This design was run with modified .lib files in place of the original ASAP7 PDK's. Gate delays, capacitances and power were changed (see the excerpt below), so these are not the results of the original ASAP7. The PDK's .lef, .gds and wire RC files are unchanged.

## src/rtl/seg7_pkg.sv

```systemverilog
// Shared definitions for the multiplexed 7-segment display driver:
// nibble/segment widths, the blank pattern, a counter-width helper and
// the active-low hex-to-segment decoder.
package seg7_pkg;

  localparam int unsigned NIB_W = 4;
  localparam int unsigned SEG_W = 7;

  // Segment pattern with every segment dark (active-low).
  localparam logic [SEG_W-1:0] SEG_BLANK = 7'h7F;

  // Counter width for a modulus of n; never narrower than one bit.
  function automatic int unsigned cnt_w(input int unsigned n);
    return (n > 1) ? $clog2(n) : 1;
  endfunction

  // Hex nibble to segments {g,f,e,d,c,b,a}, active-low.
  function automatic logic [SEG_W-1:0] hex_to_seg(input logic [NIB_W-1:0] nib);
    logic [SEG_W-1:0] seg;
    case (nib)
      4'h0: seg = 7'h40;
      4'h1: seg = 7'h79;
      4'h2: seg = 7'h24;
      4'h3: seg = 7'h30;
      4'h4: seg = 7'h19;
      4'h5: seg = 7'h12;
      4'h6: seg = 7'h02;
      4'h7: seg = 7'h78;
      4'h8: seg = 7'h00;
      4'h9: seg = 7'h10;
      4'hA: seg = 7'h08;
      4'hB: seg = 7'h03;
      4'hC: seg = 7'h46;
      4'hD: seg = 7'h21;
      4'hE: seg = 7'h06;
      4'hF: seg = 7'h0E;
      default: seg = SEG_BLANK;
    endcase
    return seg;
  endfunction

endpackage

```

## src/rtl/seg7_prescale.sv

```systemverilog
// Slot prescaler and digit/row index counter; usable for display or key scanning.
// Ports:
//   clk, rst     clock, asynchronous active-high reset
//   div_cnt      cycle position inside the current slot, 0..DIV-1
//   dig          slot index, 0..COUNT-1, advances when div_cnt wraps
//   frame_end_c  combinational: last cycle of the last slot
module seg7_prescale import seg7_pkg::*; #(
  parameter  int unsigned DIV   = 65536,
  parameter  int unsigned COUNT = 8,
  localparam int unsigned DIV_W = cnt_w(DIV),
  localparam int unsigned DIG_W = cnt_w(COUNT)
) (
  input  logic             clk,
  input  logic             rst,
  output logic [DIV_W-1:0] div_cnt,
  output logic [DIG_W-1:0] dig,
  output logic             frame_end_c
);

  logic slot_end_c;

  assign slot_end_c  = (div_cnt == DIV_W'(DIV - 1));
  assign frame_end_c = slot_end_c && (dig == DIG_W'(COUNT - 1));

  // Cycle counter wraps each slot; slot index wraps each frame.
  always_ff @(posedge clk or posedge rst) begin
    if (rst) begin
      div_cnt <= '0;
      dig     <= '0;
    end else if (slot_end_c) begin
      div_cnt <= '0;
      dig     <= frame_end_c ? '0 : dig + DIG_W'(1);
    end else begin
      div_cnt <= div_cnt + DIV_W'(1);
    end
  end

endmodule

```

## src/rtl/seg7_scan.sv

```systemverilog
// Multiplexed 7-segment display driver with double-buffered loads,
// leading-zero and per-digit blanking, decimal points and PWM brightness.
// Ports:
//   clk, rst      board clock, asynchronous active-high reset
//   load          one-cycle strobe capturing in_data / dp_in / blank_mask
//   in_data       hex nibbles, digit 0 in bits [3:0] (rightmost)
//   dp_in         decimal point per digit, 1 = lit
//   blank_mask    1 = digit forced dark
//   lz_blank      live level, suppress leading zeros
//   brightness    live level, lit sub-slots per digit slot
//   display_data  segments {g,f,e,d,c,b,a}, active-low
//   display_dp    decimal point, active-low
//   display_en    digit anodes, active-low, at most one low
//   frame_done    one-cycle pulse after the last digit slot
module seg7_scan import seg7_pkg::*; #(
  parameter int unsigned NUM_DIGITS = 8,
  parameter int unsigned CLK_DIV    = 65536,
  parameter int unsigned BR_W       = 3
) (
  input  logic                        clk,
  input  logic                        rst,
  input  logic                        load,
  input  logic [NIB_W*NUM_DIGITS-1:0] in_data,
  input  logic [NUM_DIGITS-1:0]       dp_in,
  input  logic [NUM_DIGITS-1:0]       blank_mask,
  input  logic                        lz_blank,
  input  logic [BR_W-1:0]             brightness,
  output logic [SEG_W-1:0]            display_data,
  output logic                        display_dp,
  output logic [NUM_DIGITS-1:0]       display_en,
  output logic                        frame_done
);

  localparam int unsigned DIV_W    = cnt_w(CLK_DIV);
  localparam int unsigned DIG_W    = cnt_w(NUM_DIGITS);
  localparam int unsigned DATA_W   = NIB_W * NUM_DIGITS;
  localparam int unsigned PWM_W    = DIV_W + BR_W;
  localparam int unsigned SUB_SLOT = CLK_DIV >> BR_W;

  logic [DIV_W-1:0]      div_cnt;
  logic [DIG_W-1:0]      dig;
  logic                  frame_end_c;

  logic [DATA_W-1:0]     act_data, pend_data;
  logic [NUM_DIGITS-1:0] act_dp, pend_dp;
  logic [NUM_DIGITS-1:0] act_blank, pend_blank;
  logic                  pend_valid;

  logic [NIB_W-1:0]      nib_c;
  logic                  dp_c, mask_c, lz_c, pwm_on_c, lit_c;
  logic [NUM_DIGITS-1:0] en_c;

  seg7_prescale #(
    .DIV   (CLK_DIV),
    .COUNT (NUM_DIGITS)
  ) u_prescale (
    .clk         (clk),
    .rst         (rst),
    .div_cnt     (div_cnt),
    .dig         (dig),
    .frame_end_c (frame_end_c)
  );

  // Double buffer: active only changes on a frame boundary; a load landing
  // on the boundary cycle itself bypasses the pending register.
  always_ff @(posedge clk or posedge rst) begin
    if (rst) begin
      act_data   <= '0;
      act_dp     <= '0;
      act_blank  <= '0;
      pend_data  <= '0;
      pend_dp    <= '0;
      pend_blank <= '0;
      pend_valid <= 1'b0;
    end else if (frame_end_c) begin
      if (load) begin
        act_data  <= in_data;
        act_dp    <= dp_in;
        act_blank <= blank_mask;
      end else if (pend_valid) begin
        act_data  <= pend_data;
        act_dp    <= pend_dp;
        act_blank <= pend_blank;
      end
      pend_valid <= 1'b0;
    end else if (load) begin
      pend_data  <= in_data;
      pend_dp    <= dp_in;
      pend_blank <= blank_mask;
      pend_valid <= 1'b1;
    end
  end

  // Select the current digit; leading-zero flag is set when this nibble
  // and every more-significant nibble are zero (digit 0 is exempt).
  always_comb begin
    nib_c  = '0;
    dp_c   = 1'b0;
    mask_c = 1'b0;
    lz_c   = 1'b0;
    en_c   = '1;
    for (int unsigned i = 0; i < NUM_DIGITS; i++) begin
      if (dig == DIG_W'(i)) begin
        nib_c   = act_data[NIB_W*i +: NIB_W];
        dp_c    = act_dp[i];
        mask_c  = act_blank[i];
        lz_c    = (i != 0) && ((act_data >> (NIB_W * i)) == '0);
        en_c[i] = 1'b0;
      end
    end
  end

  // PWM: lit for the first brightness sub-slots of each digit slot.
  assign pwm_on_c = PWM_W'(div_cnt) < (PWM_W'(brightness) * PWM_W'(SUB_SLOT));
  assign lit_c    = pwm_on_c && !mask_c && !(lz_blank && lz_c);

  // Output registers.
  always_ff @(posedge clk or posedge rst) begin
    if (rst) begin
      display_en   <= '1;
      display_data <= SEG_BLANK;
      display_dp   <= 1'b1;
      frame_done   <= 1'b0;
    end else begin
      frame_done <= frame_end_c;
      if (lit_c) begin
        display_en   <= en_c;
        display_data <= hex_to_seg(nib_c);
        display_dp   <= ~dp_c;
      end else begin
        display_en   <= '1;
        display_data <= SEG_BLANK;
        display_dp   <= 1'b1;
      end
    end
  end

endmodule
```

## config.mk

```make
export PLATFORM = asap7
export DESIGN_NAME = seg7_scan
export DESIGN_NICKNAME = d
export VERILOG_FILES = /design/src/rtl/seg7_pkg.sv /design/src/rtl/seg7_prescale.sv /design/src/rtl/seg7_scan.sv
export SDC_FILE = /design/constraint.sdc
export NUM_CORES = 1
export LEC_CHECK = 0
export BC_NLDM_LIB_FILES = /design/modified/asap7sc7p5t_AO_RVT_FF_nldm_211120.lib /design/modified/asap7sc7p5t_INVBUF_RVT_FF_nldm_220122.lib /design/modified/asap7sc7p5t_OA_RVT_FF_nldm_211120.lib /design/modified/asap7sc7p5t_SIMPLE_RVT_FF_nldm_211120.lib /design/modified/asap7sc7p5t_SEQ_RVT_FF_nldm_220123.lib
export BUFFER_PORTS_ARGS = -buffer_cell BUFx2_ASAP7_75t_R
export CAP_MARGIN = 20
export CORE_ASPECT_RATIO = 0.5
export CORE_MARGIN = 1
export CORE_UTILIZATION = 36
export CORNER = BC
export CTS_CLUSTER_DIAMETER = 25
export CTS_CLUSTER_SIZE = 40
export DETAILED_ROUTE_END_ITERATION = 6
export HOLD_SLACK_MARGIN = 12.0
export PLACE_DENSITY = 0.57
export REMOVE_ABC_BUFFERS = 1
export SYNTH_ARGS = -nofsm -noshare
export SYNTH_HDL_FRONTEND = slang
export SYNTH_SLANG_ARGS = --single-unit
```

## constraint.sdc

```tcl
# times in ps, capacitances in fF
create_clock -name clk -period 1070 [get_ports clk]
set_clock_uncertainty 5 [all_clocks]
set_input_delay 53.5 -clock clk [delete_from_list [all_inputs] [get_ports clk]]
set_output_delay 53.5 -clock clk [all_outputs]
set_load 0.5 [all_outputs]
```

## asap7_excerpts/config.mk

```make
# Excerpt of asap7/config.mk
# A value set with ?= is a default, which the design's own settings replace.
export DONT_USE_CELLS          = *x1p*_ASAP7* *xp*_ASAP7*
export DONT_USE_CELLS          += SDF* ICG*
export IO_PLACER_H             ?= M4
export IO_PLACER_V             ?= M5
export PLACE_DENSITY ?= 0.60
export MIN_ROUTING_LAYER       ?= M2
export MIN_CLK_ROUTING_LAYER   ?= M4
export MAX_ROUTING_LAYER       ?= M7
```

## asap7_excerpts/tech.lef

```lef
# Excerpt of asap7/lef/asap7_tech_1x_201209.lef
LAYER M2
  TYPE ROUTING ;
  DIRECTION HORIZONTAL ;
  WIDTH 0.018 ;
  PITCH 0.045 0.036 ;
END M2
LAYER M3
  TYPE ROUTING ;
  DIRECTION VERTICAL ;
  PITCH 0.036 ;
  WIDTH 0.018 ;
END M3
LAYER M4
  TYPE ROUTING ;
  DIRECTION HORIZONTAL ;
  PITCH 0.048 ;
  WIDTH 0.024 ;
END M4
LAYER M5
  TYPE ROUTING ;
  DIRECTION VERTICAL ;
  PITCH 0.048 ;
  WIDTH 0.024 ;
END M5
LAYER M6
  TYPE ROUTING ;
  DIRECTION HORIZONTAL ;
  PITCH 0.064 ;
  WIDTH 0.032 ;
END M6
LAYER M7
  TYPE ROUTING ;
  DIRECTION VERTICAL ;
  PITCH 0.064 ;
  WIDTH 0.032 ;
  TYPE ROUTING ;
  DIRECTION VERTICAL ;
END M7
# Excerpt of asap7/lef/asap7sc7p5t_28_R_1x_220121a.lef
SITE asap7sc7p5t
  CLASS CORE ;
  SIZE 0.054 BY 0.270 ;
END asap7sc7p5t
```

## asap7_excerpts/setRC.tcl

```tcl
# Excerpt of asap7/setRC.tcl
# Resistance in kohm and capacitance in fF, per um of wire. Final timing uses extracted values instead.
set_layer_rc -layer M2 -resistance 4.62311E-02 -capacitance 1.84542E-01
set_layer_rc -layer M3 -resistance 3.63251E-02 -capacitance 1.53955E-01
set_layer_rc -layer M4 -resistance 2.03083E-02 -capacitance 1.89434E-01
set_layer_rc -layer M5 -resistance 1.93005E-02 -capacitance 1.71593E-01
set_layer_rc -layer M6 -resistance 1.18619E-02 -capacitance 1.76146E-01
set_layer_rc -layer M7 -resistance 1.25311E-02 -capacitance 1.47030E-01
set_wire_rc -signal -resistance 3.23151E-02 -capacitance 1.73323E-01
set_wire_rc -clock -resistance 5.13971E-02 -capacitance 1.44549E-01
```

## asap7_excerpts/modified/cells.lib

```liberty
/* modified .lib: these are not the original PDK's values */
/* Excerpt of the modified library that the flow read. Cells: for some kinds of gate, the type with
   the most instances after synthesis of the first run. Some cells of the worst setup path after
   synthesis of the first run are included. Delay tables are given for some arcs of that path, cut
   to the rows and columns near its slews and loads. Of an arc's conditions, only those that set its
   delay on the path are kept. The other tables are samples, cut to their first index points. All
   files have the units and conditions of the first. Everything else is left out. */
/* /design/modified/asap7sc7p5t_AO_RVT_FF_nldm_211120.lib (modified) */
library (asap7sc7p5t_AO_RVT_FF_nldm_211120) {
  delay_model : table_lookup;
  capacitive_load_unit (1,ff);
  leakage_power_unit : "1pW";
  time_unit : "1ps";
  voltage_unit : "1V";
  nom_voltage : 0.77;
  lu_table_template (delay_template_7x7_x1) {
    variable_1 : input_net_transition;
    variable_2 : total_output_net_capacitance;
  }
  cell (AO21x2_ASAP7_75t_R) {
    area : 0.10206;
    leakage_power () {
      value : 116.745;
    }
    pin (Y) {
      direction : output;
      function : "(A1 * A2) + (B)";
      timing () {
        related_pin : "A1";
        timing_sense : positive_unate;
        timing_type : combinational;
        cell_rise (delay_template_7x7_x1) {
          index_1 ("5, 10, 20, 40");
          index_2 ("1.44, 2.88, 5.76");
          values ( \
            "19.1754, 22.4152, 27.9971", \
            "20.3613, 23.6005, 29.175", \
            "22.5939, 25.8268, 31.4033", \
            "25.867, 29.1565, 34.8467" \
          );
        }
      }
    }
    pin (A1) {
      direction : input;
      capacitance : 0.539082;
    }
    pin (A2) {
      direction : input;
      capacitance : 0.552935;
    }
    pin (B) {
      direction : input;
      capacitance : 0.553156;
    }
  }
}
/* /design/modified/asap7sc7p5t_INVBUF_RVT_FF_nldm_220122.lib (modified) */
library (asap7sc7p5t_INVBUF_RVT_FF_nldm_211120) {
  lu_table_template (delay_template_7x7_x1) {
    variable_1 : input_net_transition;
    variable_2 : total_output_net_capacitance;
  }
  cell (BUFx2_ASAP7_75t_R) {
    area : 0.0729;
    leakage_power () {
      value : 87.8484;
    }
    pin (Y) {
      direction : output;
      function : "A";
    }
    pin (A) {
      direction : input;
      capacitance : 0.732843;
    }
  }
  cell (BUFx6f_ASAP7_75t_R) {
    area : 0.1458;
    pin (Y) {
      direction : output;
      function : "A";
      timing () {
        related_pin : "A";
        timing_sense : positive_unate;
        timing_type : combinational;
        cell_fall (delay_template_7x7_x1) {
          index_1 ("10, 20");
          index_2 ("2.88, 5.76");
          values ( \
            "22.4534, 25.1733", \
            "27.6202, 30.3823" \
          );
        }
      }
    }
    pin (A) {
      direction : input;
      capacitance : 1.69311;
    }
  }
  cell (INVx1_ASAP7_75t_R) {
    area : 0.04374;
    leakage_power () {
      value : 52.1859;
    }
    pin (Y) {
      direction : output;
      function : "!A";
    }
    pin (A) {
      direction : input;
      capacitance : 0.717902;
    }
  }
  cell (INVx3_ASAP7_75t_R) {
    area : 0.0729;
    pin (Y) {
      direction : output;
      function : "!A";
      timing () {
        related_pin : "A";
        timing_sense : negative_unate;
        timing_type : combinational;
        cell_rise (delay_template_7x7_x1) {
          index_1 ("10, 20, 40");
          index_2 ("1.44, 2.88");
          values ( \
            "5.46859, 7.17147", \
            "7.15053, 9.37601", \
            "9.47643, 12.5344" \
          );
        }
      }
    }
    pin (A) {
      direction : input;
      capacitance : 2.05742;
    }
  }
}
/* /design/modified/asap7sc7p5t_OA_RVT_FF_nldm_211120.lib (modified) */
library (asap7sc7p5t_OA_RVT_FF_nldm_211120) {
  lu_table_template (delay_template_7x7_x1) {
    variable_1 : input_net_transition;
    variable_2 : total_output_net_capacitance;
  }
  power_lut_template (power_template_7x7_x1) {
    variable_1 : input_transition_time;
    variable_2 : total_output_net_capacitance;
  }
  cell (OA21x2_ASAP7_75t_R) {
    area : 0.10206;
    leakage_power () {
      value : 133.784;
    }
    pin (Y) {
      direction : output;
      function : "(A1 * B) + (A2 * B)";
      timing () {
        related_pin : "B";
        timing_sense : positive_unate;
        timing_type : combinational;
        when : "(A1 * !A2)";
        cell_rise (delay_template_7x7_x1) {
          index_1 ("5, 10");
          index_2 ("2.88, 5.76");
          values ( \
            "18.0206, 22.2242", \
            "18.9005, 23.1043" \
          );
        }
      }
      internal_power () {
        related_pin : "B";
        when : "(!A1 * A2)";
        rise_power (power_template_7x7_x1) {
          index_1 ("5, 10");
          index_2 ("1.44, 2.88");
          values ( \
            "0.327228, 0.342371", \
            "0.318336, 0.332475" \
          );
        }
      }
    }
    pin (A1) {
      direction : input;
      capacitance : 0.742028;
    }
    pin (A2) {
      direction : input;
      capacitance : 0.778188;
    }
    pin (B) {
      direction : input;
      capacitance : 0.763585;
    }
  }
}
/* /design/modified/asap7sc7p5t_SIMPLE_RVT_FF_nldm_211120.lib (modified) */
library (asap7sc7p5t_SIMPLE_RVT_FF_nldm_250407) {
  lu_table_template (delay_template_7x7) {
    variable_1 : input_net_transition;
    variable_2 : total_output_net_capacitance;
  }
  power_lut_template (power_template_7x7) {
    variable_1 : input_transition_time;
    variable_2 : total_output_net_capacitance;
  }
  cell (AND2x2_ASAP7_75t_R) {
    area : 0.08748;
    cell_leakage_power : 96.8729;
    leakage_power () {
      value : 96.8729;
    }
    pin (Y) {
      direction : output;
      function : "(A * B)";
      timing () {
        related_pin : "A";
        timing_sense : positive_unate;
        timing_type : combinational;
        cell_rise (delay_template_7x7) {
          index_1 ("5, 10");
          index_2 ("1.44, 2.88, 5.76");
          values ( \
            "14.6598, 17.17, 21.5001", \
            "15.6383, 18.1461, 22.4705" \
          );
        }
      }
    }
    pin (A) {
      direction : input;
      capacitance : 0.508974;
    }
    pin (B) {
      direction : input;
      capacitance : 0.51931;
    }
  }
  cell (MAJx2_ASAP7_75t_R) {
    area : 0.13122;
    cell_leakage_power : 185.336;
    leakage_power () {
      value : 185.336;
    }
    pin (Y) {
      direction : output;
      function : "(A * B) + (A * C) + (B * C)";
      timing () {
        related_pin : "A";
        timing_sense : positive_unate;
        timing_type : combinational;
        cell_rise (delay_template_7x7) {
          index_1 ("5, 10");
          index_2 ("1.44, 2.88, 5.76");
          values ( \
            "19.9275, 23.0106, 28.2848", \
            "21.6594, 24.7377, 29.9991" \
          );
        }
      }
    }
    pin (A) {
      direction : input;
      capacitance : 0.679892;
    }
    pin (B) {
      direction : input;
      capacitance : 1.28822;
    }
    pin (C) {
      direction : input;
      capacitance : 1.10937;
    }
  }
  cell (NAND2x1_ASAP7_75t_R) {
    area : 0.08748;
    cell_leakage_power : 110.264;
    leakage_power () {
      value : 110.264;
    }
    pin (Y) {
      direction : output;
      function : "(!A) + (!B)";
      timing () {
        related_pin : "A";
        timing_sense : negative_unate;
        timing_type : combinational;
        cell_rise (delay_template_7x7) {
          index_1 ("5, 10, 20");
          index_2 ("0.72, 1.44, 2.88");
          values ( \
            "11.0896, 13.9528, 19.5185", \
            "13.4334, 16.3137, 21.9173", \
            "17.5808, 21.008, 26.8325" \
          );
        }
      }
      internal_power () {
        related_pin : "B";
        rise_power (power_template_7x7) {
          index_1 ("5, 10");
          index_2 ("0.72, 1.44");
          values ( \
            "0.388488, 0.424743", \
            "0.354324, 0.385779" \
          );
        }
      }
    }
    pin (A) {
      direction : input;
      capacitance : 0.917133;
    }
    pin (B) {
      direction : input;
      capacitance : 0.918467;
    }
  }
  cell (NOR2x1_ASAP7_75t_R) {
    area : 0.08748;
    cell_leakage_power : 53.6713;
    leakage_power () {
      value : 53.6713;
    }
    pin (Y) {
      direction : output;
      function : "(!A * !B)";
      timing () {
        related_pin : "A";
        timing_sense : negative_unate;
        timing_type : combinational;
        cell_rise (delay_template_7x7) {
          index_1 ("5, 10");
          index_2 ("0.72, 1.44, 2.88");
          values ( \
            "7.75681, 9.91643, 14.1404", \
            "9.1501, 11.3786, 15.6237" \
          );
        }
      }
    }
    pin (A) {
      direction : input;
      capacitance : 1.32912;
    }
    pin (B) {
      direction : input;
      capacitance : 1.34711;
    }
  }
  cell (OR3x1_ASAP7_75t_R) {
    area : 0.08748;
    cell_leakage_power : 101.929;
    leakage_power () {
      value : 101.929;
    }
    pin (Y) {
      direction : output;
      function : "(A) + (B) + (C)";
    }
    pin (A) {
      direction : input;
      capacitance : 0.719065;
    }
    pin (B) {
      direction : input;
      capacitance : 0.674506;
    }
    pin (C) {
      direction : input;
      capacitance : 0.710895;
    }
  }
  cell (OR3x2_ASAP7_75t_R) {
    area : 0.10206;
    pin (Y) {
      direction : output;
      function : "(A) + (B) + (C)";
      timing () {
        related_pin : "B";
        timing_sense : positive_unate;
        timing_type : combinational;
        cell_fall (delay_template_7x7) {
          index_1 ("5, 10, 20");
          index_2 ("2.88, 5.76");
          values ( \
            "27.8998, 32.8049", \
            "29.0006, 33.9113", \
            "31.327, 36.2405" \
          );
        }
      }
    }
    pin (A) {
      direction : input;
      capacitance : 0.720028;
    }
    pin (B) {
      direction : input;
      capacitance : 0.674447;
    }
    pin (C) {
      direction : input;
      capacitance : 0.707749;
    }
  }
  cell (TIEHIx1_ASAP7_75t_R) {
    area : 0.04374;
    cell_leakage_power : 0.795658;
    leakage_power () {
      value : 0.795658;
    }
    pin (H) {
      direction : output;
      function : "1";
    }
  }
  cell (XOR2x2_ASAP7_75t_R) {
    area : 0.16038;
    cell_leakage_power : 255.506;
    leakage_power () {
      value : 255.506;
    }
    pin (Y) {
      direction : output;
      function : "(A * !B) + (!A * B)";
      timing () {
        related_pin : "A";
        timing_sense : non_unate;
        timing_type : combinational;
        cell_rise (delay_template_7x7) {
          index_1 ("5, 10");
          index_2 ("1.44, 2.88, 5.76");
          values ( \
            "22.7668, 25.3148, 29.6522", \
            "24.2129, 26.765, 31.1016" \
          );
        }
      }
    }
    pin (A) {
      direction : input;
      capacitance : 0.946035;
    }
    pin (B) {
      direction : input;
      capacitance : 1.02765;
    }
  }
}
/* /design/modified/asap7sc7p5t_SEQ_RVT_FF_nldm_220123.lib (modified) */
library (asap7sc7p5t_SEQ_RVT_FF_nldm_220123) {
  lu_table_template (delay_template_7x7) {
    variable_1 : input_net_transition;
    variable_2 : total_output_net_capacitance;
  }
  power_lut_template (passive_power_template_7x1) {
    variable_1 : input_transition_time;
  }
  cell (DFFASRHQNx1_ASAP7_75t_R) {
    area : 0.37908;
    leakage_power () {
      value : 200.205;
    }
    pin (QN) {
      direction : output;
      function : "IQN";
      timing () {
        related_pin : "CLK";
        timing_sense : non_unate;
        timing_type : rising_edge;
        cell_fall (delay_template_7x7) {
          index_1 ("5, 10");
          index_2 ("1.44, 2.88, 5.76, 11.52");
          values ( \
            "47.72, 55.1728, 66.5401, 84.8723", \
            "49.5339, 56.9875, 68.3514, 86.6829" \
          );
        }
      }
    }
    pin (CLK) {
      direction : input;
      capacitance : 0.432711;
      internal_power () {
        when : "(!D * !RESETN * !SETN * !QN)";
        rise_power (passive_power_template_7x1) {
          index_1 ("5, 10, 20");
          values ( \
            "0.377985, 0.372516, 0.367218" \
          );
        }
      }
    }
    pin (D) {
      direction : input;
      capacitance : 0.536149;
    }
    pin (RESETN) {
      direction : input;
      capacitance : 0.690502;
    }
    pin (SETN) {
      direction : input;
      capacitance : 1.00144;
    }
    ff (IQN,IQNN) {
      clear : "!SETN";
      clocked_on : "CLK";
      next_state : "!D";
      preset : "!RESETN";
    }
  }
}
```

Results with the modified .lib:
[Word level (Yosys, flattened, before mapping)]
Memories as Yosys holds them, arrays and structs flattened.
Index checks and enable logic that the tools add are counted.
Word-level totals
  register bits: 133
  ROM bits: 112
  input bits: 55
  output and inout bits: 17
  memories: 1
Cells by class
  $add $sub $neg: 2
  $lt $le $gt $ge: 1
  eq/ne operators: 8
  muxes and demuxes: 52
  bitwise logic cells: 2
  reductions and logical operators: 18
Memories
  (name not given): depth 16, width 7, read ports 1, clocked after memory_dff 0, write ports 0, line seg7_pkg.sv:20  | case (nib)
Operators by type and width (number)
  $logic_not 32->1: 7
  $mux 32: 2
  $mux 8: 5
  $mux 1: 34
  $mux 4: 8
  $add 16x1->16 const B: 1
  $eq 16x16->1 const B: 1
  $lt 16x16->1: 1
  $mux 16: 1
  $eq 3x3->1 const B: 4
  $mux 7: 1
  $eq 3x2->1 const B: 2
  $logic_and 1x1->1: 4
  $reduce_and 2->1: 2
  $reduce_bool 2->1: 2
  $add 3x1->3 const B: 1
  $eq 3x1->1 const B: 1
  $logic_not 3->1: 1
  $mux 3: 1
  $logic_not 1->1: 2
  $not 1->1: 2

[Depth between registers and ports, before layout]
Gate-level depths: netlist of the first run.
  depth after elaboration: 13
  gate-level depth with buffers: 11
  mapped depth without buffers: 8

[By module]
Synthesis of the first run repeated with hierarchy kept, for this count alone.
Second synthesis, totals
  cells, all modules: 688
  area total of the unflattened synthesis: 100.471 µm²
By module, submodules not included
  seg7_scan: instances 1, cells an instance 608, area each 87.582 µm², seq. area each 43.215 µm²
  seg7_prescale: instances 1, cells an instance 80, area each 12.889 µm², seq. area each 7.203 µm²

[Least setup slack after synthesis of the first run]
OpenSTA, ideal clock, no wires.
  path type: register -> register
  from: register u_prescale.div_cnt[0]
  to: register act_blank[5]
  setup time: 17.4 ps
  arrival time: 360.8 ps
  data required time: 1047.6 ps
  slack: 686.8 ps
  stages on the path, launching flop included: 12
  buffers on the path: 4
  clock period less this slack: 383.2 ps
  path through: DFFASRHQNx1 OR5x1 OR5x1 BUFx6f OR3x2 OR2x6 INVx3 OA21x2 BUFx12f BUFx12f BUFx12f AO21x2
Between the ends
  word-level cells in the longest chain between the ends: 3
RTL lines
  from (decl): line seg7_prescale.sv:15  | output logic [DIV_W-1:0] div_cnt,
  from (signal assigned): line seg7_prescale.sv:34  | div_cnt <= div_cnt + DIV_W'(1);
  $eq 16x16->1: line seg7_prescale.sv:22  | assign slot_end_c = (div_cnt == DIV_W'(DIV - 1));
  $logic_and 1x1->1: line seg7_prescale.sv:23  | assign frame_end_c = slot_end_c && (dig == DIG_W'(COUNT - 1));
  net frame_end_c: line seg7_scan.sv:42  | logic frame_end_c;
  $reduce_and 2->1 (no source line)
  to (signal assigned): line seg7_scan.sv:79  | act_blank <= blank_mask;
  to (signal assigned): line seg7_scan.sv:83  | act_blank <= pend_blank;
  to (decl): line seg7_scan.sv:46  | logic [NUM_DIGITS-1:0] act_blank, pend_blank;
The timed path passes the listed nets, and every way through them passes these cells.
A chain may end at the register's enable or synchronous reset.

[Worst setup path in the final report of the first run]
  from: register u_prescale.div_cnt[0]
  to: register pend_blank[5]
Between the ends
  word-level cells in the longest chain between the ends: 4
RTL lines
  $eq 16x16->1: line seg7_prescale.sv:22
  $logic_and 1x1->1: line seg7_prescale.sv:23
  $not 1->1 (no source line)
  $reduce_and 2->1 (no source line)
  to (signal assigned): line seg7_scan.sv:89  | pend_blank <= blank_mask;
  to (decl): line seg7_scan.sv:46
No other way between the ends.

[Cells and area after synthesis of the first run, for the excerpt's cell types]
Cells by type
  DFFASRHQNx1: number 133, area 50.418 µm²
  NAND2x1: number 106, area 9.273 µm²
  OA21x2: number 100, area 10.206 µm²
  NOR2x1: number 54, area 4.724 µm²
  AO21x2: number 40, area 4.082 µm²
  AND2x2: number 31, area 2.712 µm²
  INVx1: number 29, area 1.268 µm²
  BUFx2: number 25, area 1.822 µm²
  OR3x1: number 19, area 1.662 µm²
  XOR2x2: number 9, area 1.443 µm²
  BUFx6f: number 2, area 0.292 µm²
  MAJx2: number 2, area 0.262 µm²
  OR3x2: number 1, area 0.102 µm²
  INVx3: number 1, area 0.073 µm²
  TIEHIx1: number 1, area 0.044 µm²
  other types (25): number 109, area 13.209 µm²
  total: number 662, area 101.593 µm²

[Cell delays on the worst setup path before layout of the first run]
OpenSTA, ideal clock, no wires.
Launch
  path type: register -> register
  launch clock arrival: 0.0 ps
Arc by arc
  DFFASRHQNx1: timing arc CLK->QN, transitions rise->fall, input slew 0.0 ps, load capacitance 4.29 fF, cell delay 58.9 ps
  OR5x1: timing arc A->Y, transitions fall->fall, input slew 39.5 ps, load capacitance 3.64 fF, cell delay 45.6 ps
  OR5x1: timing arc E->Y, transitions fall->fall, input slew 27.6 ps, load capacitance 1.69 fF, cell delay 40.3 ps
  BUFx6f: timing arc A->Y, transitions fall->fall, input slew 17.6 ps, load capacitance 5.67 fF, cell delay 29.1 ps
  OR3x2: timing arc B->Y, transitions fall->fall, input slew 14.3 ps, load capacitance 4.51 fF, cell delay 32.8 ps
  OR2x6: timing arc B->Y, transitions fall->fall, input slew 19.1 ps, load capacitance 4.70 fF, cell delay 23.9 ps
  INVx3: timing arc A->Y, transitions fall->rise, input slew 10.2 ps, load capacitance 1.30 fF, cell delay 5.3 ps
  OA21x2: timing arc B->Y, transitions rise->rise, input slew 5.9 ps, load capacitance 3.30 fF, cell delay 18.8 ps
  BUFx12f: timing arc A->Y, transitions rise->rise, input slew 13.6 ps, load capacitance 10.03 fF, cell delay 26.1 ps
  BUFx12f: timing arc A->Y, transitions rise->rise, input slew 16.2 ps, load capacitance 21.30 fF, cell delay 32.7 ps
  BUFx12f: timing arc A->Y, transitions rise->rise, input slew 27.3 ps, load capacitance 5.39 fF, cell delay 28.4 ps
  AO21x2: timing arc A1->Y, transitions rise->rise, input slew 12.5 ps, load capacitance 0.54 fF, cell delay 18.9 ps
At the end point
  arrival time: 360.8 ps
  data required time: 1047.6 ps
  slack: 686.8 ps

Results with the modified .lib:
==> out/metrics.yaml, run 1 <==
critical_path:
  setup.worst_path.start_class: "register"
  critPathTopFamily: "simple AND/OR/NAND/NOR gates"
  path_max_fanout: 54
  critPathMaxStageDelay_ps: 118
  cpMostUsedCell: "OR5x1"
  end_kind: "register"
  cp.arrival_ps: 688
  path_cells: "OR5x1 -> OR5x1 -> OR3x2 -> OR2x6 -> NAND2x2 -> BUFx3 -> NOR2x1 -> BUFx2 -> AOI21x1"
  critPathKind: "reg -> reg"
  critical_path_required_ps: 1156
  critical_path_buf_inv_count: 2
  cp_slowest_cell: "BUFx3"
power_and_ir_drop:
  power.share.switching: 0.212
  sequentialPowerShare: 0.335
  vdd_drop_max_uv: 1800
  p_leak_nw: 84.6
  powerDensity_nw_per_um2: 4250
  p_switching_w: 0.000116
  pwr-share-comb: 0.128
  p_int_w: 0.000433
  power.share.clock: 0.537
floorplanning:
  dieArea_sq_um: 357
  die_y_um: 13.9
  dieWidth_um: 25.8
  initial_core_util: 0.369
  rows: 43
  ios: 72
  core_sq_um: 275
logic_synthesis:
  syn_inst: 662
  yosysMostFrequentCell: "DFFASRHQNx1"
  synth_top_area_share: 0.496
  ys_async_sr_fraction: 1.00
  synth-simple-area-share: 0.214
  synth-compound-area-share: 0.208
  ys_warn_count: 1
  synth_flop_cell: "DFFASRHQNx1"
  syn_area_per_cell_sq_um: 0.153
  ys_seq_area_frac: 0.496
  synth_xor_area_frac: 0.0205
  yosys.cell_types.count: 40
  yosys-top-cells-area: "DFFASRHQNx1 50%, OA21x2 10%, NAND2x1 9.1%"
  synth_fa_ha_area_frac: 0.00258
  syn_area_sq_um: 102
  yosys-top-cells-count: "133 x DFFASRHQNx1, 106 x NAND2x1, 100 x OA21x2"
  synth_comb_area_leader: "simple AND/OR/NAND/NOR gates"
  synth_top_area_cell: "DFFASRHQNx1"
  ys_ff_latch: 133
global_route:
  overflow: 0
  grt_pass1_wl_um: 3370
  grt_pass1_vias: 6772
  grt_util_all_layers: 0.0739
  grt_max_degree: 64
outcome:
  status: "finished, final reports clean"
clocking:
  clock_path_buffers: 2
  cts.sinks: 133
  cts_buffers: 17
  cts_setup_buffers: 0
  cts_tree: "done"
  cts-hold-fix-buffers: 156
  insertion_delay_ps: 117
  path_clk_slew_ps: 17
  cts-root-buf: "BUFx8"
  cts-htree-levels: 4
  ctsResizeCount: 0
routing:
  antenna_left: 0
  drt_first_pass_iters: 4
  vias_per_cell: 6.68
  wl_per_cell_um: 1.92
  initialDrtViolationCount: 289
  wirelength_um: 2110
  vias: 7353
  drc_errors: 0
layout:
  drive_gt1_frac: 0.467
  nets: 1058
  design_area_sq_um: 129
  area_delta_synth_final_pct: 27.2
  num_antenna_cells: 0
  fillCellCount: 1399
sta:
  rsz0062_at_grt: "no"
  worst_pin_slew_ps: 257
  max_slew_margin: 0.196
  finalSetupViolCount: 0
  drv_slew: 0
  hold_viol: 0
  min_period_over_period: 0.563
  setup_tns_ps: 0
  fin_crit_ps: 602
  max_freq_ghz: 1.66
place:
  place_congestion: 0.562
  io_buffers: 71
  place_hpwl_um: 1370
  dpl_cell_area_sq_um: 111
run:
  maxCapViolCount: 0
min_path:
  hold_path.class: "in -> reg"
power groups by stage:
stage	clock network, W	registers [W]	logic [W]
after floorplan	0	0.000190	0.0000440
after global placement	0	0.000189	0.0000504
after detailed placement	0	0.000189	0.0000515
after CTS	0.000298	0.000184	0.0000695
after global routing	0.000306	0.000184	0.0000733
final	0.000295	0.000184	0.0000701
worst reg2reg max path: cells and delay by family, from the launching register on:
| family | cells | stage delay [ps] |
|---|---|---|
| DFF | 1 | 67 |
| and+or+nand+nor | 6 | 310 |
| buffers and inverters | 2 | 186 |
| AOI/OAI and AO/OA | 1 | 12 |
final timing paths:
path	start	to	slack [ps]	cells past startpoint
worst min-delay path	load	pend_valid	16	4
worst max register to register	u_prescale.div_cnt[0]	pend_blank[5]	468	9
worst max-delay path	u_prescale.div_cnt[0]	pend_blank[5]	468	9
max in group asynchronous	rst	display_data[6]	937	5
min in group asynchronous	rst	act_data[19]	22	5
worst min register to register	pend_blank[6]	pend_blank[6]	43	1
cells in the final DEF, fill, tap and decap left out, types with 16 or more instances in the layout:
master	count
OA21x2	100
BUFx16f	16
AO21x2	40
BUFx2	227
NAND2x1	106
AO21x1	21
NOR2x1	54
DFFASRHQNx1	133
TIEHIx1	133
AND2x2	31
OR3x1	19
INVx1	30
area by class of cell:
| type | instances | area, sq um | area share |
|---|---|---|---|
| Clock inverter | 3 | 0.131 | 0.00102 |
| Multi-Input combinational cell | 456 | 45.2 | 0.350 |
| Inverter | 30 | 1.39 | 0.0107 |
| Timing Repair Buffer | 232 | 17.3 | 0.134 |
| Sequential cell | 133 | 50.4 | 0.390 |
| Tie cell | 133 | 5.82 | 0.0450 |
| Clock buffer | 27 | 6.39 | 0.0494 |
| Tap cell | 86 | 2.51 | 0.0194 |
through the flow:
step / total power, W / setup slack, ps / hold slack [ps] / util / cells
after floorplan: 0.000234 / 604 / 41.6 / - / 752
after global placement: 0.000239 / 526 / 43.3 / 0.403 / 913
after detailed placement: 0.000240 / 524 / 43.3 / 0.404 / 914
after CTS: 0.000552 / 495 / 12.1 / 0.469 / 1100
after global routing: 0.000564 / 453 / 13.9 / 0.469 / 1100
final: 0.000549 / 468 / 15.8 / 0.469 / 1100
sequential cells by signal, summed over array words and instances, names as in the netlist:
signal	cells
act_blank	8
act_data	32
act_dp	8
display_data	7
display_dp	1
display_en	8
frame_done	1
pend_blank	8
pend_data	32
pend_dp	8
pend_valid	1
u_prescale.dig	3
u_prescale.div_cnt	16
kinds of logic (layout without fill, tap and decap cells):
family	count (synthesis)	after routing
XOR/XNOR	13	13
AO/OA/AOI/OAI	199	199
other	1	133
buffers and inverters	72	292
adder cells (fa/ha/maj)	2	2
AND/OR/NAND/NOR	242	242
flip-flops	133	133
metal layers:
metal,up-vias,GRT usage,routed length (um)
M3,339,0.133,978
M2,4166,0.185,929
M4,67,0.0230,133
M6,0,0,0
M5,0,0.0242,72
M1,2781,-,-
M7,-,0,0
(Power assumes the default switching activity.)
==> inputs of run 2 (changes only) <==
- clock period: 1070 -> 590 ps (I/O delays scaled with it)
Results with the modified .lib:
==> run 2 against run 1 <==
Clock power rose by 100%. Flip-flop and latch count unchanged. Sequential share of layout area down 1.9 points. Global-route usage increased by 0.13 points. Utilization up 2.4 points. Largest power group unchanged. Non-clock buffer count increased by 69. Combinational power increased by 97%. Clock-buffer cell count grew 1. Via count up 4.8%. Critical path type unchanged. Setup slack worse by 340 ps.
==> out/metrics.yaml, run 2 (synthesized netlist as in run 1, its figures left out) <==
outcome:
  status: "finished, final reports clean"  # unchanged
routing:
  initialDrtViolationCount: 174  # was 289
  vias_per_cell: 6.58  # was 6.68
  drc_errors: 0  # unchanged
  wl_m4_um: 144  # was 133 um
  wl_per_cell_um: 1.83  # was 1.92 um
  wl_m2_um: 939  # was 929 um
  drt_first_pass_iters: 3  # was 4
  antenna_left: 0  # unchanged
  wl_m3_um: 987  # was 978 um
  wirelength_um: 2140  # was 2110 um
  vias: 7704  # was 7,353
floorplanning:
  die_y_um: 13.9  # unchanged
  dieWidth_um: 25.8  # unchanged
  initial_core_util: 0.369  # unchanged
  dieArea_sq_um: 357  # unchanged
  core_sq_um: 275  # unchanged
  ios: 72  # unchanged
  rows: 43  # unchanged
critical_path:
  path_max_fanout: 37  # was 54
  critical_path_required_ps: 679  # was 1156 ps
  end_kind: "register"  # unchanged
  critPathMaxStageDelay_ps: 67  # was 118 ps
  rr_worst_depth: 10  # was 9
  critPathKind: "reg -> reg"  # unchanged
  cp_slowest_cell: "DFFASRHQNx1"  # was BUFx3
  path_cells: "OR5x1 -> OR5x1 -> OR3x2 -> OR2x6 -> NAND2x2 -> BUFx6f -> NOR2x1 -> BUFx2 -> AOI21x1 -> BUFx2"  # was OR5x1 -> OR5x1 -> OR3x2 -> OR2x6 -> NAND2x2 -> BUFx3 -> NOR2x1 -> BUFx2 -> AOI21x1
  setup.worst_path.start_class: "register"  # unchanged
  cp.arrival_ps: 551  # was 688 ps
sta:
  drv_slew: 0  # unchanged
  fin_crit_ps: 462  # was 602 ps
  worst_pin_slew_ps: 192  # was 257 ps
  hold_viol: 0  # unchanged
  setup_tns_ps: 0  # unchanged
  finalSetupViolCount: 0  # unchanged
  rsz0062_at_grt: "no"  # unchanged
  max_freq_ghz: 2.16  # was 1.66 GHz
  min_period_over_period: 0.784  # was 0.563
  max_slew_margin: 0.401  # was 0.196
clocking:
  cts_setup_buffers: 0  # unchanged
  path_clk_slew_ps: 17  # about the same
  cts.sinks: 133  # unchanged
  insertion_delay_ps: 116  # was 117 ps
  cts-htree-levels: 4  # unchanged
  clock_path_buffers: 2  # unchanged
  cts_tree: "done"  # unchanged
  cts_buffers: 17  # unchanged
  cts-root-buf: "BUFx8"  # unchanged
layout:
  design_area_sq_um: 136  # was 129 sq um
  final_cells: 1171  # was 1,100
  post-route-util: 0.493  # was 0.469
  final_cell_mix: "289 x BUFx2, 133 x DFFASRHQNx1, 133 x TIEHIx1"  # was 227 x BUFx2, 133 x DFFASRHQNx1, 133 x TIEHIx1
  nets: 1127  # was 1,058
  num_antenna_cells: 0  # unchanged
  final_common_cell: "BUFx2"  # unchanged
  reg_top3: "act_data: 32 flops, pend_data: 32 flops, u_prescale.div_cnt: 16 flops"  # unchanged
  drive_gt1_frac: 0.505  # was 0.467
  area_delta_synth_final_pct: 33.6  # was 27.2%
power_and_ir_drop:
  vdd_drop_max_uv: 4410  # was 1800 uV
  powerDensity_nw_per_um2: 7900  # was 4250 nW/um^2
  p_leak_nw: 89.8  # was 84.6 nW
global_route:
  overflow: 0  # unchanged
  grt_pass1_vias: 7046  # was 6,772
  grt_pass1_wl_um: 3460  # was 3370 um
  grt_util_all_layers: 0.0752  # was 0.0739
  grt_max_degree: 56  # was 64
run:
  maxCapViolCount: 0  # unchanged
place:
  dpl_cell_area_sq_um: 112  # was 111 sq um
  placedCellCount: 920  # was 914
  place_congestion: 0.554  # was 0.562
  io_buffers: 71  # unchanged
  place_hpwl_um: 1420  # was 1370 um
min_path:
  hold_path.class: "in -> reg"  # unchanged
  whs_path_depth: 6  # was 4
==> run 2: area by class of cell <==
type	count	area, sq um
tap	86	2.51
inverter	30	1.39
clock inverter	4	0.321
timing repair buffer	301	22.8
clock buffer	28	7.23
tie	133	5.82
multi-input combinational	456	45.2
fill	1403	139
sequential	133	50.4
==> run 2: report_power, final <==
group          internal, W  switching [W]
Sequential        0.000325     0.00000867
Clock             0.000437       0.000164
Combinational    0.0000865      0.0000513
==> run 2: worst paths after layout <==
kind	from	to	slack [ps]
setup / recovery	u_prescale.div_cnt[0]	pend_blank[6]	128
hold / removal	blank_mask[1]	act_blank[1]	16
setup reg to reg	u_prescale.div_cnt[0]	pend_blank[6]	128
hold reg to reg	u_prescale.div_cnt[0]	u_prescale.div_cnt[0]	45
max in group asynchronous	rst	display_en[4]	422
min in group asynchronous	rst	display_data[4]	33
==> run 2: critical path: cells and delay by family, from the launching register on <==
family,cells,cell delay (ps)
AOI/OAI and AO/OA,1,12
buffers and inverters,3,117
and+or+nand+nor,6,222
DFF,1,67
==> run 2: layer usage <==
layer  global-route usage  share of wire  vias to the layer above
M1                      -              -                     2921
M2                  0.186           0.44                     4372
M3                  0.138           0.46                      336
M4                 0.0262          0.067                       75
M5                 0.0208          0.032                        0
M6                      0              0                        0
M7                      0              0                        -
==> run 2: through the flow <==
step	power [W]	hold WS, ps	setup slack (ps)
6_report	0.00107	15.9	128
5_1_grt	0.00110	14.4	114
4_1_cts	0.00107	-20.1	132
3_5_place_dp	0.000436	43.3	161
3_3_place_gp	0.000434	42.8	168
2_1_floorplan	0.000425	26.2	124
==> run 2: timing repair <==
item,in CTS,in global routing
endpoints found under the setup margin,0,0
endpoints found under the hold margin,169,61
hold buffers,191,28
==> inputs of run 3 (changes only) <==
- clock period: 590 -> 430 ps (I/O delays scaled with it)
Results with the modified .lib:
==> run 3 against run 2 <==
Cell count increased by 3.7%. Maximum frequency increased by 14%. Non-clock buffer count increased by 46. Critical path type unchanged.
==> out/metrics.yaml, run 3 (synthesized netlist as in run 1, its figures left out) <==
sta:
  min_period_over_period: 0.943  # was 0.784
  worst_pin_slew_ps: 236  # was 192 ps
  rsz0062_at_grt: "no"  # unchanged
  finalSetupViolCount: 0  # unchanged
  hold_viol: 0  # unchanged
  fin_crit_ps: 405  # was 462 ps
  max_freq_ghz: 2.47  # was 2.16 GHz
  max_slew_margin: 0.264  # was 0.401
  drv_slew: 0  # unchanged
min_path:
  worstHoldEndpoint: "act_data[24]"  # was act_blank[1]
  min-delay-start: "in_data[24]"  # was blank_mask[1]
  whs_path_depth: 6  # unchanged
  hold_path.class: "in -> reg"  # unchanged
clocking:
  clock_path_buffers: 2  # unchanged
  cts_setup_buffers: 0  # unchanged
  cts-root-buf: "BUFx8"  # unchanged
  insertion_delay_ps: 114  # was 116 ps
  cts.sinks: 133  # unchanged
  path_clk_slew_ps: 18  # was 17 ps
  cts-htree-levels: 4  # unchanged
  cts_tree: "done"  # unchanged
  cts_buffers: 17  # unchanged
layout:
  num_antenna_cells: 0  # unchanged
  nets: 1173  # was 1,127
  design_area_sq_um: 138  # was 136 sq um
  area_delta_synth_final_pct: 36.2  # was 33.6%
  reg_top3: "act_data: 32 flops, pend_data: 32 flops, u_prescale.div_cnt: 16 flops"  # unchanged
  final_common_cell: "BUFx2"  # unchanged
  drive_gt1_frac: 0.520  # was 0.505
  final_cells: 1214  # was 1,171
  final_cell_mix: "326 x BUFx2, 133 x DFFASRHQNx1, 133 x TIEHIx1"  # was 289 x BUFx2, 133 x DFFASRHQNx1, 133 x TIEHIx1
place:
  place_congestion: 0.575  # was 0.554
  place_hpwl_um: 1480  # was 1420 um
  placedCellCount: 930  # was 920
  io_buffers: 71  # unchanged
  dpl_cell_area_sq_um: 113  # was 112 sq um
outcome:
  status: "finished, final reports clean"  # unchanged
critical_path:
  critical_path_buf_inv_count: 3  # unchanged
  cp_slowest_cell: "DFFASRHQNx1"  # unchanged
  path_cells: "OR5x1 -> OR5x1 -> OR3x2 -> OR2x6 -> NAND2x2 -> BUFx12f -> NOR2x1 -> BUFx2 -> AOI21x1 -> BUFx2"  # was OR5x1 -> OR5x1 -> OR3x2 -> OR2x6 -> NAND2x2 -> BUFx6f -> NOR2x1 -> BUFx2 -> AOI21x1 -> BUFx2
  r2r_setup_slack_ps: 25  # was 128 ps
  path_max_fanout: 39  # was 37
  critPathTopFamily: "simple AND/OR/NAND/NOR gates"  # unchanged
  cp.depth: 10  # unchanged
  critical_path_required_ps: 518  # was 679 ps
  setup.worst_path.start_class: "register"  # unchanged
  critPathKind: "reg -> reg"  # unchanged
  r2r_end: "pend_blank[6]"  # unchanged
  cp.arrival_ps: 493  # was 551 ps
  reg2reg_from: "u_prescale.div_cnt[0]"  # unchanged
  rr_worst_depth: 10  # unchanged
  end_kind: "register"  # unchanged
  critPathMaxStageDelay_ps: 67  # about the same
global_route:
  overflow: 0  # unchanged
  grt_pass1_vias: 7165  # was 7,046
  grt_max_degree: 52  # was 56
  grt_pass1_wl_um: 3510  # was 3460 um
  grt_util_all_layers: 0.0756  # was 0.0752
floorplanning:
  rows: 43  # unchanged
  core_sq_um: 275  # unchanged
  dieArea_sq_um: 357  # unchanged
  initial_core_util: 0.369  # unchanged
  die_y_um: 13.9  # unchanged
  dieWidth_um: 25.8  # unchanged
  ios: 72  # unchanged
power_and_ir_drop:
  vdd_drop_max_uv: 4450  # was 4410 uV
  total_power_w: 0.00137  # was 0.00107 W
  powerDensity_nw_per_um2: 9920  # was 7900 nW/um^2
  p_leak_nw: 91.7  # was 89.8 nW
routing:
  wirelength_um: 2200  # was 2140 um
  drc_errors: 0  # unchanged
  initialDrtViolationCount: 201  # was 174
  antenna_left: 0  # unchanged
  wl_per_cell_um: 1.81  # was 1.83 um
  vias: 7815  # was 7,704
  drt_first_pass_iters: 4  # was 3
  vias_per_cell: 6.44  # was 6.58
run:
  maxCapViolCount: 0  # unchanged
## run 3: changes by cell type in the layout (fill, tap and decap cells not counted), sizes merged
| cell | previous run | this run |
|---|---|---|
| BUF | 329 | 371 |
| INV | 34 | 35 |
## run 3: final cells by class
cell class | count | area, sq um
Fill cell | 1413 | 137
Sequential cell | 133 | 50.4
Multi-Input combinational cell | 456 | 45.2
Timing Repair Buffer | 347 | 26.6
Clock buffer | 24 | 6.12
Tie cell | 133 | 5.82
Tap cell | 86 | 2.51
Inverter | 30 | 1.39
Clock inverter | 5 | 0.248
## run 3: stage by stage
| step | hold WS, ps | setup WS (ps) | utilization | setup TNS [ps] |
|---|---|---|---|---|
| floorplan | 18.2 | -36.2 | - | -912 |
| global placement | 40.7 | 64.3 | 0.410 | 0 |
| detailed placement | 38.9 | 59.8 | 0.411 | 0 |
| CTS | -25.9 | 8.17 | 0.486 | 0 |
| global route | 12.4 | 9.74 | 0.503 | 0 |
| finish | 13.0 | 24.7 | 0.503 | 0 |
## run 3: worst reg2reg max path, stage by stage (launching register included)
cell	delay, ps
DFFASRHQNx1	67
OR5x1	49
OR5x1	41
OR3x2	34
OR2x6	25
NAND2x2	32
BUFx12f	53
NOR2x1	15
BUFx2	28
AOI21x1	12
BUFx2	27
## run 3: layer usage
| metal | vias to the layer above | global-route usage | wire length [um] |
|---|---|---|---|
| M1 | 3010 | - | - |
| M2 | 4420 | 0.183 | 948 |
| M3 | 310 | 0.143 | 1050 |
| M4 | 75 | 0.0222 | 127 |
| M5 | 0 | 0.0242 | 73 |
| M6 | 0 | 0 | 0 |
| M7 | - | 0 | 0 |
## run 3: report_power, final
group          switching (W)  leakage (nW)  internal, W
clock               0.000209          6.28     0.000507
sequential         0.0000116          17.3     0.000446
combinational      0.0000731          68.2     0.000125
## run 3: worst max-delay path by stage
| stage | start | endpoint |
|---|---|---|
| after floorplan | u_prescale.div_cnt[0] | pend_blank[5] |
| after global placement | u_prescale.div_cnt[0] | act_data[17] |
| after detailed placement | u_prescale.div_cnt[0] | act_data[13] |
| after CTS | u_prescale.div_cnt[0] | pend_blank[6] |
| after global routing | u_prescale.div_cnt[0] | pend_blank[6] |
| final | u_prescale.div_cnt[0] | pend_blank[6] |
## run 3: repair_timing
action                                  CTS  global route
hold endpoints to repair                246            75
hold buffers                            195            60
endpoints found under the setup margin    0             1
resized for setup                         0             2
